**src/rtl/rv_fetch_queue_pkg.sv**
```systemverilog
// Shared fetch types: decode-facing bus bundle and RVC helpers.
// Imported by the fetch queue and its word FIFO.
package rv_fetch_queue_pkg;

    localparam int FQ_DEPTH = 4;
    localparam int PTR_W = $clog2(FQ_DEPTH);

    typedef struct packed {
        logic [31:0] pc;
        logic [31:0] instruction;
        logic        ready;
    } fetch_bus_t;

    function automatic logic is_rvc(logic [1:0] op);
        return op != 2'b11;
    endfunction

endpackage

```
**src/rtl/rv_fetch_fifo.sv**
```systemverilog
// Prefetch word storage with wrapping pointers and occupancy count.
// Head and the low half of head+1 are read combinationally.
module rv_fetch_fifo
    import rv_fetch_queue_pkg::*;
#(
    parameter int DEPTH = FQ_DEPTH
) (
    input  logic                     i_clk,
    input  logic                     i_reset,
    input  logic                     i_flush,
    input  logic                     i_push,
    input  logic                     i_pop,
    input  logic [31:0]              i_data,
    output logic [31:0]              o_head,
    output logic [15:0]              o_next_lo,
    output logic [$clog2(DEPTH):0]   o_count
);

    localparam int PW = $clog2(DEPTH);

    logic [31:0]   mem [DEPTH];
    logic [PW-1:0] wr_ptr;
    logic [PW-1:0] rd_ptr;
    logic [PW-1:0] rd_nxt;
    logic [PW:0]   count;

    always_ff @(posedge i_clk) begin
        if (i_push)
            mem[wr_ptr] <= i_data;
    end

    always_ff @(posedge i_clk) begin
        if (i_reset || i_flush) begin
            wr_ptr <= '0;
            rd_ptr <= '0;
            count  <= '0;
        end else begin
            if (i_push)
                wr_ptr <= wr_ptr + 1'b1;
            if (i_pop)
                rd_ptr <= rd_ptr + 1'b1;
            count <= count + {{PW{1'b0}}, i_push}
                           - {{PW{1'b0}}, i_pop};
        end
    end

    always_comb begin
        rd_nxt    = rd_ptr + 1'b1;
        o_head    = mem[rd_ptr];
        o_next_lo = mem[rd_nxt][15:0];
        o_count   = count;
    end

endmodule

```
**src/rtl/rv_fetch_queue.sv**
```systemverilog
// Fetch unit: prefetches words ahead of decode and aligns
// 16/32-bit instructions out of the queued halfwords.
module rv_fetch_queue
    import rv_fetch_queue_pkg::*;
#(
    parameter logic [31:0] RESET_ADDR = 32'h0000_0000,
    parameter int          DEPTH      = FQ_DEPTH,
    parameter bit          EXT_C      = 1'b1
) (
    input  logic        i_clk,
    input  logic        i_reset,
    input  logic [31:0] i_pc_target,
    input  logic        i_pc_select,
    input  logic        i_decode_ready,
    input  logic [31:0] i_instruction,
    input  logic        i_ack,
    output logic [31:0] o_addr,
    output logic        o_cyc,
    output fetch_bus_t  o_bus
);

    localparam int PW = $clog2(DEPTH);
    localparam logic [PW+1:0] ONE = (PW+2)'(1);

    logic [31:0]   fetch_pc;
    logic [31:0]   head_pc;
    logic          h;
    logic [PW:0]   count;
    logic [31:0]   w0;
    logic [15:0]   w1_lo;
    logic [15:0]   hw;
    logic [PW+1:0] avail;
    logic          rvc;
    logic          ready;
    logic          push;
    logic          fire;
    logic          free;
    logic [31:0]   inst;

    rv_fetch_fifo #(.DEPTH(DEPTH)) u_fifo (
        .i_clk     (i_clk),
        .i_reset   (i_reset),
        .i_flush   (i_pc_select),
        .i_push    (push),
        .i_pop     (free),
        .i_data    (i_instruction),
        .o_head    (w0),
        .o_next_lo (w1_lo),
        .o_count   (count)
    );

    // count==DEPTH is exactly the MSB being set (DEPTH is a power of 2)
    always_comb begin
        hw    = h ? w0[31:16] : w0[15:0];
        rvc   = EXT_C && is_rvc(hw[1:0]);
        avail = {count, 1'b0} - {{(PW+1){1'b0}}, h};
        ready = !i_reset && !i_pc_select && (count != '0)
                && ((|avail[PW+1:1]) || (avail == ONE && rvc));
        o_cyc = !i_reset && !i_pc_select && !count[PW];
        push  = o_cyc && i_ack;
        fire  = ready && i_decode_ready;
        free  = fire && (!rvc || h);
        if (rvc)
            inst = {16'h0, hw};
        else if (h)
            inst = {w1_lo, w0[31:16]};
        else
            inst = w0;
        o_addr            = fetch_pc;
        o_bus.pc          = head_pc;
        o_bus.instruction = ready ? inst : 32'h0;
        o_bus.ready       = ready;
    end

    always_ff @(posedge i_clk) begin
        if (i_reset) begin
            fetch_pc <= RESET_ADDR;
            head_pc  <= RESET_ADDR;
            h        <= 1'b0;
        end else if (i_pc_select) begin
            fetch_pc <= {i_pc_target[31:2], 2'b00};
            head_pc  <= i_pc_target;
            h        <= EXT_C && i_pc_target[1];
        end else begin
            if (push)
                fetch_pc <= fetch_pc + 32'd4;
            if (fire) begin
                head_pc <= head_pc + (rvc ? 32'd2 : 32'd4);
                if (rvc)
                    h <= ~h;
            end
        end
    end

    always_ff @(posedge i_clk) begin
        if (!i_reset && i_pc_select && !EXT_C)
            assert (!i_pc_target[1]);
    end

endmodule

```
**config.mk**
```make
export PLATFORM = asap7
export DESIGN_NAME = rv_fetch_queue
export DESIGN_NICKNAME = d
export VERILOG_FILES = /design/src/rtl/rv_fetch_queue_pkg.sv /design/src/rtl/rv_fetch_fifo.sv /design/src/rtl/rv_fetch_queue.sv
export SDC_FILE = /design/constraint.sdc
export NUM_CORES = 1
export LEC_CHECK = 0
export BUFFER_PORTS_ARGS = -buffer_cell BUFx2_ASAP7_75t_R
export CAP_MARGIN = 20
export CORE_MARGIN = 2
export CORE_UTILIZATION = 54
export CORNER = BC
export CTS_BUF_LIST = BUFx4_ASAP7_75t_R BUFx8_ASAP7_75t_R
export CTS_CLUSTER_DIAMETER = 15
export DETAILED_ROUTE_END_ITERATION = 6
export GPL_ROUTABILITY_DRIVEN = 0
export PLACE_DENSITY = 0.8
export SETUP_SLACK_MARGIN = 5.0
export SYNTH_ARGS = -nofsm -noshare
export SYNTH_HDL_FRONTEND = slang
export SYNTH_SLANG_ARGS = --single-unit
```
**constraint.sdc**
```tcl
# times in ps, capacitances in fF
create_clock -name i_clk -period 320 [get_ports i_clk]
set_clock_uncertainty 20 [all_clocks]
set_input_delay 48 -clock i_clk [delete_from_list [all_inputs] [get_ports i_clk]]
set_output_delay 48 -clock i_clk [all_outputs]
set_load 2 [all_outputs]
```
==> flow_metrics.tcl, run 1 <==
set metrics [dict create \
    run_status "finished, violations left" \
    violated_checks "negative setup slack" \
    remaining_drc_errors 0 \
    finalCriticalPeriod_ps 355 \
    nNetsFinal 1630 \
    critical_path_s_most_frequent_cell "OA211x2" \
    timing.setup.critical_path_class "register to primary output" \
    io_buffer_count 164 \
    totalNegativeSetupSlack_ps -855 \
    drt-initial-drc-count 258 \
    fmax_mhz 2820 \
    grt.m2_usage 0.232 \
    worst_hold_startpoint "i_pc_target[25]" \
    numClockSinks 200 \
    critPathLaunchType "register" \
    worst-slew-pin-transition_ps 204 \
    die_area_sq_um 444 \
    layout_common_cells "271 x BUFx2, 197 x DFFHQNx1, 191 x AO21x1" \
    rsz0062_at_grt "yes" \
    area_added_between_synthesis_and_finish_pct 19.6 \
    worst_hold_slack_ps 3.45 \
    die_height_microns 21.1 \
    final_critical_path_setup_slack_ps -34.6 \
    final-hold-violation-count 0 \
    cp_top_family "compound AO/OA/AOI/OAI gates" \
    clock_tree.root_cell "BUFx4" \
    floorplan.initialDensity 0.553 \
    numCtsBuffers 17 \
    synth_cells 1293 \
    grt_use_total 0.101 \
    clk_path_buf_depth 2 \
    most_common_library_cell_in_the_layout_ignoring_fill_and_taps "BUFx2" \
    grt_pass1_wl_mm 5.82 \
    die-width_microns 21.1 \
    num_rows 62 \
    m3_usage 0.204 \
    detail_route.wirelength_mm 3.76 \
    firstDrtPassIters 4 \
    num_io_pins 167 \
    cp_slowest_stage_delay_ps 54 \
    powerDensity_nw_per_um2 12300 \
    antenna_cells 0 \
    timing.critical_path.cells "AND2x2, AO211x2, OA211x2, OR4x1, AOI21x1, BUFx3, OA211x2, BUFx6f" \
    grt_util_m4 0.0272 \
    max-slew-margin-rel 0.364 \
    place.detailed.hpwl_mm 2.63 \
    holdCritPathClass "input port to register" \
    timing.max_cap.violations 0 \
    drive_gt1_frac 0.390 \
    post-route-period-util 1.11 \
    yosysWarningCount 1 \
    clock_insertion_delay_at_the_later_pin_of_the_skew_report_ps 64 \
    setup_viol 30 \
    cts_htree_levels 4 \
    asyncSetResetFlopFracSynth 0 \
    synth.lib_cells_used.distinct 39 \
    critical-path-slowest-cell "DFFHQNx2" \
    synth-seq-area-share 0.371 \
    highest_ir_drop_seen_on_vdd_uv 5940 \
    core-area_sq_um 285 \
    ant_nets 0 \
    path_max_fanout 8 \
    grt_start_max_net_pins 65 \
    routedWlPerCell_microns 2.22 \
    maxSlewViolCount 0 \
    tritoncts "done" \
    postSynthRegisterBits 200 \
    viasPerCell 7.39 \
    globalRoute.busiestLayer "M2" \
    synthesis.area_per_instance_sq_um 0.122 \
    cp_required_ps 252 \
    worst_setup_path_end_kind "primary output" \
    via_count 12500 \
    overflow 0 \
    synthFlopType "DFFHQNx1" \
    number_of_global_route_vias_before_repair 11300 \
    path_buf_inv 2 \
    arrival_ps 287 \
    cellLeakagePower_nw 121 \
    post_synth_instance_area_sq_um 157 \
    clkTransAtPathRegs_ps 18 \
]
[worst min-delay path: cells and delay by family]
kind | cells | cell delay, ps
buffers and inverters | 2 | 24
AOI/OAI and AO/OA | 2 | 27
[worst paths after layout]
path,end,slack (ps),depth (start not counted)
worst max-delay path,o_bus[25],-35,8
worst min-delay path,head_pc[25]$_SDFFE_PP0P_,3,4
worst max register to register,head_pc[26]$_SDFFE_PP0P_,7,11
worst min register to register,u_fifo.mem[2][21]$_DFFE_PP_,29,2
[per-layer routing]
metal  up-vias  wire length [microns]
M7           -                      0
M6           0                      0
M5           0                    168
M4         147                    386
M3         764                   1810
M2        6667                   1390
M1        4964                      -
[logic make-up after synthesis]
group / count (synthesis) / synth area share
compound gates: 429 / 0.290
xor+xnor: 19 / 0.0195
fa+ha+maj: 2 / 0.00213
buf+inv: 225 / 0.0808
flops: 200 / 0.371
other cells: 1 / 0.000278
simple gates: 417 / 0.237
[cell type report]
cell class                 count  area [sq um]
multi-input combinational    867          86.5
tap                          124          3.62
fill                        1457          96.5
clock inverter                15          3.98
sequential                   200          58.4
timing repair buffer         342          27.1
clock buffer                  17          2.90
tie                            2        0.0875
inverter                     130          5.70
[flip-flops by register name (all words and copies together) (netlist names), named ones only]
name	flops
h	1
u_fifo.rd_ptr	2
u_fifo.o_count	3
u_fifo.wr_ptr	2
o_addr	30
head_pc	32
u_fifo.mem	128
[per-stage QoR]
stage                     utilization  cells  setup WS, ps  total power [mW]  instance area, sq um
after floorplan                     -   1294          5.83              1.51                   157
after global placement          0.599   1533          15.9              1.60                   171
after detailed placement        0.599   1533          12.7              1.60                   171
after CTS                       0.658   1690         -34.8              2.32                   187
after global routing            0.661   1697         -43.8              2.38                   188
final                           0.661   1697         -34.6              2.32                   188
[synthesized netlist by cell type (3+ instances only)]
| cell | n | share of area |
|---|---|---|
| OR2x2 | 30 | 0.017 |
| AO22x1 | 21 | 0.018 |
| OAI22x1 | 3 | 0.0028 |
| XNOR2x2 | 18 | 0.018 |
| AOI211x1 | 3 | 0.0033 |
| AND2x2 | 50 | 0.028 |
| BUFx3 | 4 | 0.0022 |
| OA211x2 | 85 | 0.063 |
| AO32x1 | 22 | 0.016 |
| AND4x1 | 3 | 0.0019 |
| NOR3x1 | 3 | 0.0031 |
| NOR2x1 | 156 | 0.087 |
| AOI21x1 | 14 | 0.010 |
| OAI21x1 | 25 | 0.019 |
| AO21x1 | 193 | 0.11 |
| OR3x1 | 56 | 0.031 |
| AO221x1 | 19 | 0.018 |
| OA21x2 | 36 | 0.023 |
| DFFHQNx1 | 200 | 0.37 |
| BUFx2 | 90 | 0.042 |
| NAND2x1 | 80 | 0.044 |
| OR4x1 | 19 | 0.012 |
| INVx1 | 130 | 0.036 |
| OR5x1 | 5 | 0.0037 |
| AND3x1 | 11 | 0.0061 |
[timing repair]
action | in CTS | in global routing
gates cloned | 0 | 1
pin swaps | 1 | 10
setup buffers | 4 | 1
resized for setup | 29 | 11
hold endpoints to repair | 185 | 8
endpoints found under the setup margin | 33 | 39
hold buffers | 121 | 5
[where the power goes]
part	internal [mW]	leakage [nW]	total, mW	switching [mW]
clock	0.288	4.24	0.713	0.426
sequential	1.06	29.1	1.14	0.0801
combinational	0.270	87.6	0.470	0.200
Note: power is estimated with default switching activity, not from simulation.
==> inputs of run 2 (changes only) <==
--- a/config.mk
+++ b/config.mk
@@ -5,6 +5,7 @@
 export SDC_FILE = /design/constraint.sdc
 export NUM_CORES = 1
 export LEC_CHECK = 0
+export ABC_AREA = 1
 export BUFFER_PORTS_ARGS = -buffer_cell BUFx2_ASAP7_75t_R
 export CAP_MARGIN = 20
 export CORE_MARGIN = 2
==> constraint.sdc (replaced) <==
# times in ps, capacitances in fF
create_clock -name i_clk -period 315 [get_ports i_clk]
set_clock_uncertainty 20 [all_clocks]
set_input_delay 47.25 -clock i_clk [delete_from_list [all_inputs] [get_ports i_clk]]
set_output_delay 47.25 -clock i_clk [all_outputs]
set_load 2 [all_outputs]
==> flow_metrics.tcl, run 2 <==
set metrics [dict create \
    run_status "finished, violations left" \
    violated_checks "negative setup slack" \
    io_buffer_count 164 \
    remaining_drc_errors 0 \
    final_core_utilization 0.667 \
    rsz0062_at_grt "yes" \
    floorplan.initialDensity 0.553 \
    powerDensity_nw_per_um2 11600 \
    finalCriticalPeriod_ps 369 \
    most_common_library_cell_in_the_layout_ignoring_fill_and_taps "BUFx2" \
    die_height_microns 21.6 \
    detail_route.wirelength_mm 4.25 \
    asyncSetResetFlopFracSynth 0 \
    postSynthRegisterBits 200 \
    drive_gt1_frac 0.422 \
    layout_common_cells "259 x BUFx2, 221 x NAND2x1, 199 x DFFHQNx1" \
    preCtsSetupSlack_ps -4.10 \
    cp_num_cells 12 \
    dpl_cell_area_sq_um 182 \
    grt_use_total 0.106 \
    num_rows 64 \
    nNetsFinal 1751 \
    cp_top_family "buffers and inverters" \
    crit-reg2reg-capture "head_pc[4]$_SDFFE_PP0P_" \
    synth.lib_cells_used.distinct 35 \
    number_of_global_route_vias_before_repair 12100 \
    holdCritPathClass "input port to register" \
    numCtsBuffers 17 \
    firstDrtPassIters 4 \
    timing.critical_path.cells "BUFx6f, OR2x2, AOI21x1, OAI21x1, NAND2x1, NAND2x2, BUFx3, BUFx3, NOR2x2, BUFx3, OA21x2, BUFx3" \
    layout.cell_area.non_filler_sq_um 202 \
    place.detailed.hpwl_mm 3.00 \
    clock_tree.root_cell "BUFx4" \
    worst-r2r-cell-count 16 \
    die-width_microns 21.6 \
    drt-initial-drc-count 205 \
    overflow 0 \
    yosysWarningCount 1 \
    maxSlewViolCount 0 \
    worst-slew-pin-transition_ps 138 \
    antenna_cells 0 \
    post-route-period-util 1.17 \
    netlist_top_cells_count "231 x NAND2x1, 200 x DFFHQNx1, 190 x OA21x2" \
    timing.setup.critical_path_class "register to primary output" \
    numClockSinks 200 \
    synth_top_area_frac 0.349 \
    final-hold-violation-count 0 \
    ant_nets 0 \
    critical-path-slowest-cell "DFFHQNx2" \
    yosys.cell_count.top_type "NAND2x1" \
    path_buf_inv 5 \
    worst_hold_startpoint "i_pc_target[11]" \
    cellLeakagePower_nw 137 \
    whs_endpoint "head_pc[11]$_SDFFE_PP0P_" \
    critical_path_s_most_frequent_cell "BUFx3" \
    largest_register "u_fifo.mem" \
    clock_insertion_delay_at_the_later_pin_of_the_skew_report_ps 64 \
    synthFlopType "DFFHQNx1" \
    clkTransAtPathRegs_ps 19 \
    grt_pass1_wl_mm 6.38 \
    final_critical_path_setup_slack_ps -53.9 \
    min_delay_path_depth 5 \
    cts_htree_levels 4 \
    core-area_sq_um 302 \
    worst_setup_path_end_kind "primary output" \
    highest_ir_drop_seen_on_vdd_uv 4190 \
    clk_path_buf_depth 2 \
    totalNegativeSetupSlack_ps -1523 \
    die_area_sq_um 466 \
    viasPerCell 7.45 \
    tritoncts "done" \
    synth_area_leader_cell "DFFHQNx1" \
    nFillCells 1501 \
    routedWlPerCell_microns 2.33 \
    grt_start_max_net_pins 57 \
    via_count 13600 \
    yosys-top-cells-area "DFFHQNx1 35%, NAND2x1 12%, OA21x2 12%" \
    largest_register_ff_count 128 \
    synth-seq-area-share 0.349 \
    path_max_fanout 8 \
    setup_viol 33 \
    arrival_ps 302 \
    synthesis.area_per_instance_sq_um 0.121 \
    post_synth_instance_area_sq_um 167 \
    cp_required_ps 248 \
    synth_cells 1382 \
    cp_slowest_stage_delay_ps 55 \
    critPathLaunchType "register" \
    timing.max_cap.violations 0 \
    setup.reg_to_reg.worst_slack_ps 0.4 \
    max-slew-margin-rel 0.570 \
    fmax_mhz 2710 \
    area_added_between_synthesis_and_finish_pct 20.6 \
    num_io_pins 167 \
]
[run 2: cell types whose count changed in the layout (fill, tap and decap cells not counted), sizes merged, moves of 20 or more]
cell   before  now
AND2       50   73
BUF       359  383
AO21      193  163
OAI21      25   55
NAND2      80  234
NOR2      156   50
AOI21      14   78
OA21       36  190
OA211      85   12
OR2        30    9
AO22       22    2
OR3        58    4
[run 2: what timing repair did]
action	CTS	global route
endpoints found under the hold margin	187	3
pin swaps	8	24
hold buffers	117	3
gates resized for setup	24	47
setup endpoints to repair	33	59
setup buffers	9	19
gates cloned	3	3
[run 2: layer usage]
layer | GRT usage | part of all wire | routed length [microns]
M2 | 0.241 | 0.36 | 1510
M3 | 0.220 | 0.49 | 2090
M4 | 0.0300 | 0.12 | 494
M5 | 0.0238 | 0.034 | 146
M6 | 0 | 0 | 0
M7 | 0 | 0 | 0
[run 2: power breakdown]
part	internal, mW	total, mW	switching, mW
Clock	0.286	0.706	0.420
Sequential	1.05	1.11	0.0648
Combinational	0.274	0.518	0.243
[run 2: layout make-up]
cell class,instances,area (sq um),area share
clock buffer,17,2.90,0.0144
clock inverter,14,3.32,0.0165
inverter,122,5.58,0.0277
multi-input combinational,972,97.6,0.484
sequential,200,58.3,0.289
tap,128,3.73,0.0185
tie,2,0.0875,0.000434
timing repair buffer,366,30.0,0.149
[run 2: worst register-to-register path: stages (launching register included)]
cell	delay [ps]
DFFHQNx2	53
BUFx6f	18
OR2x2	16
AOI21x1	10
OAI21x1	13
NAND2x1	13
NAND2x2	13
OAI21x1	10
NAND2x2	15
BUFx3	19
BUFx4f	17
AOI21x1	12
BUFx3	24
BUFx6f	18
OAI21x1	13
NAND3x1	9
AOI21x1	9
[run 2: how the worst max path moves through the flow]
stage          slack (ps)  startpoint        end
2_1_floorplan           6    register  o_bus[25]
3_3_place_gp         0.09    register  o_bus[21]
3_5_place_dp           -4    register  o_bus[28]
4_1_cts               -53    register  o_bus[27]
5_1_grt               -64    register  o_bus[27]
6_report              -54    register  o_bus[27]
[run 2: cells by family (layout without fill, tap and decap cells)]
family,count (synthesis),after routing,share of synthesized area
xor gates and xnor gates,5,5,0.00480
adders and majority gates,1,1,0.00122
buffers and inverters,210,519,0.0733
AOI/OAI and AO/OA,543,543,0.341
DFF,200,200,0.349
and+or+nand+nor,422,423,0.231
other,1,2,0.000262
[run 2: metrics by stage]
stage          power (mW)  std cells  hold WS [ps]
3_5_place_dp         1.61       1638          24.3
6_report             2.34       1821          1.87
2_1_floorplan        1.52       1383          23.3
4_1_cts              2.33       1798        0.0545
3_3_place_gp         1.61       1638          24.1
5_1_grt              2.39       1821         0.232
==> inputs of run 3 (changes only) <==
--- a/config.mk
+++ b/config.mk
@@ -15,7 +15,7 @@
 export CTS_CLUSTER_DIAMETER = 15
 export DETAILED_ROUTE_END_ITERATION = 6
 export GPL_ROUTABILITY_DRIVEN = 0
-export PLACE_DENSITY = 0.8
+export PLACE_DENSITY_LB_ADDON = 0.3
 export SETUP_SLACK_MARGIN = 5.0
 export SYNTH_ARGS = -nofsm -noshare
 export SYNTH_HDL_FRONTEND = slang
==> flow_metrics.tcl, run 3 (synthesis results as in run 2) <==
set metrics [dict create \
    clkTransAtPathRegs_ps 19 \
    area_added_between_synthesis_and_finish_pct 21.9 \
    nNetsFinal 1772 \
    numCtsBuffers 17 \
    run_status "finished, violations left" \
    core-area_sq_um 302 \
    cts_htree_levels 4 \
    maxSlewViolCount 0 \
    firstDrtPassIters 4 \
    most_common_library_cell_in_the_layout_ignoring_fill_and_taps "BUFx2" \
    remaining_drc_errors 0 \
    path_buf_inv 5 \
    finalCriticalPeriod_ps 373 \
    preCtsSetupSlack_ps 0.683 \
    setup_viol 67 \
    post-route-period-util 1.19 \
    largest_register_ff_count 128 \
    critPathLaunchType "register" \
    final_critical_path_setup_slack_ps -58.3 \
    worst-r2r-cell-count 19 \
    cp_required_ps 248 \
    die_height_microns 21.6 \
    antenna_cells 0 \
    max-slew-margin-rel 0.580 \
    numClockSinks 200 \
    path_max_fanout 19 \
    cellLeakagePower_nw 137 \
    cp_slowest_stage_delay_ps 42 \
    num_rows 64 \
    drt-initial-drc-count 243 \
    place.detailed.hpwl_mm 3.01 \
    timing.critical_path.cells "BUFx3, BUFx6f, OR2x2, AOI21x1, OAI21x1, NAND2x1, NAND2x2, OAI21x1, NAND2x2, INVx3, BUFx3, AOI21x1, BUFx2" \
    final_core_utilization 0.674 \
    fmax_mhz 2680 \
    arrival_ps 306 \
    rsz0062_at_grt "yes" \
    highest_ir_drop_seen_on_vdd_uv 3900 \
    floorplan.initialDensity 0.553 \
    nFillCells 1472 \
    viasPerCell 7.46 \
    largest_register "u_fifo.mem" \
    clock_insertion_delay_at_the_later_pin_of_the_skew_report_ps 65 \
    m2_length_mm 1.55 \
    overflow 0 \
    routedWlPerCell_microns 2.35 \
    worst-slew-pin-transition_ps 134 \
    grt_pass1_wl_mm 6.41 \
    io_buffer_count 164 \
    worst_setup_path_end_kind "primary output" \
    die_area_sq_um 466 \
    final-hold-violation-count 0 \
    powerDensity_nw_per_um2 11600 \
    timing.setup.critical_path_class "register to primary output" \
    number_of_global_route_vias_before_repair 12000 \
    min_delay_path_depth 5 \
    holdCritPathClass "input port to register" \
    m4WireLength_microns 475 \
    cp_top_family "buffers and inverters" \
    grt_start_max_net_pins 57 \
    timing.max_cap.violations 0 \
    cp_num_cells 13 \
    die-width_microns 21.6 \
    clk_path_buf_depth 2 \
    detail_route.wirelength_mm 4.32 \
    grt_use_total 0.107 \
    via_count 13700 \
    clock_tree.root_cell "BUFx4" \
    tritoncts "done" \
    ant_nets 0 \
    critical-path-slowest-cell "DFFHQNx1" \
    num_io_pins 167 \
    m3_wirelength_mm 2.13 \
    violated_checks "negative setup slack" \
    layout_common_cells "283 x BUFx2, 218 x NAND2x1, 200 x DFFHQNx1" \
    drive_gt1_frac 0.434 \
]
## run 3: per-layer routing
layer  global-route usage  vias to the layer above  share of wire
M5                 0.0261                        0          0.039
M2                  0.243                     7370           0.36
M4                 0.0253                      139           0.11
M6                      0                        0              0
M1                      -                     5273              -
M7                      0                        -              0
M3                  0.221                      965           0.49
## run 3: repair_timing
item / in CTS / in global routing
gates cloned: 2 / 5
hold endpoints to repair: 187 / 35
pin swaps: 11 / 36
endpoints found under the setup margin: 33 / 66
resized for setup: 8 / 76
hold buffers: 118 / 13
setup buffers: 6 / 28
## run 3: power breakdown
| group | leakage, nW | switching [mW] | internal [mW] |
|---|---|---|---|
| combinational | 105 | 0.246 | 0.284 |
| clock | 4.19 | 0.428 | 0.295 |
| sequential | 28.4 | 0.0662 | 1.05 |
| total | 137 | 0.740 | 1.63 |
## run 3: path summary, 6_finish.rpt
check,slack [ps],to,start
worst max register to register,-28,head_pc[5]$_SDFFE_PP0P_,register
worst min-delay path,3,head_pc[28]$_SDFFE_PP0P_,i_pc_target[28]
worst min register to register,24,u_fifo.mem[3][21]$_DFFE_PP_,u_fifo.mem[3][21]$_DFFE_PP_
worst max-delay path,-58,o_bus[16],register
## run 3: area by class of cell
type                    count  area [sq um]  share of cell area
clock buffers              18          3.00              0.0147
clock inverters            14          2.99              0.0147
inverters                 122          5.58              0.0274
multi-input cells         973          98.5               0.484
flip-flops and latches    200          58.3               0.286
well taps                 128          3.73              0.0183
tie cells                   2        0.0875            0.000429
repair buffers            385          31.5               0.154
repair inverters            1        0.0583            0.000286
## run 3: worst reg2reg max path, stage by stage, from the launching register on
cell and delay (ps):
DFFHQNx1 41, BUFx3 19, BUFx6f 19, OR2x2 20, AOI21x1 9, OAI21x1 9
NAND2x1 15, NAND2x2 9, OAI21x1 13, NAND2x2 10, BUFx3 15, BUFx6f 13
BUFx6f 14, BUFx6f 13, BUFx6f 12, NAND2x2 19, INVx6 18, NAND2x2 19
OAI21x1 10, OAI22x1 10
## run 3: stage by stage
step	cell area, sq um	total power, mW	TNS, ps	hold slack (ps)	cells
after floorplan	167	1.52	0	23.3	1383
after global placement	181	1.62	0	24.2	1639
after detailed placement	181	1.62	0	24.1	1639
after CTS	197	2.35	-1692	0.0695	1797
after global routing	204	2.42	-2951	1.21	1843
final	204	2.37	-2227	3.20	1843
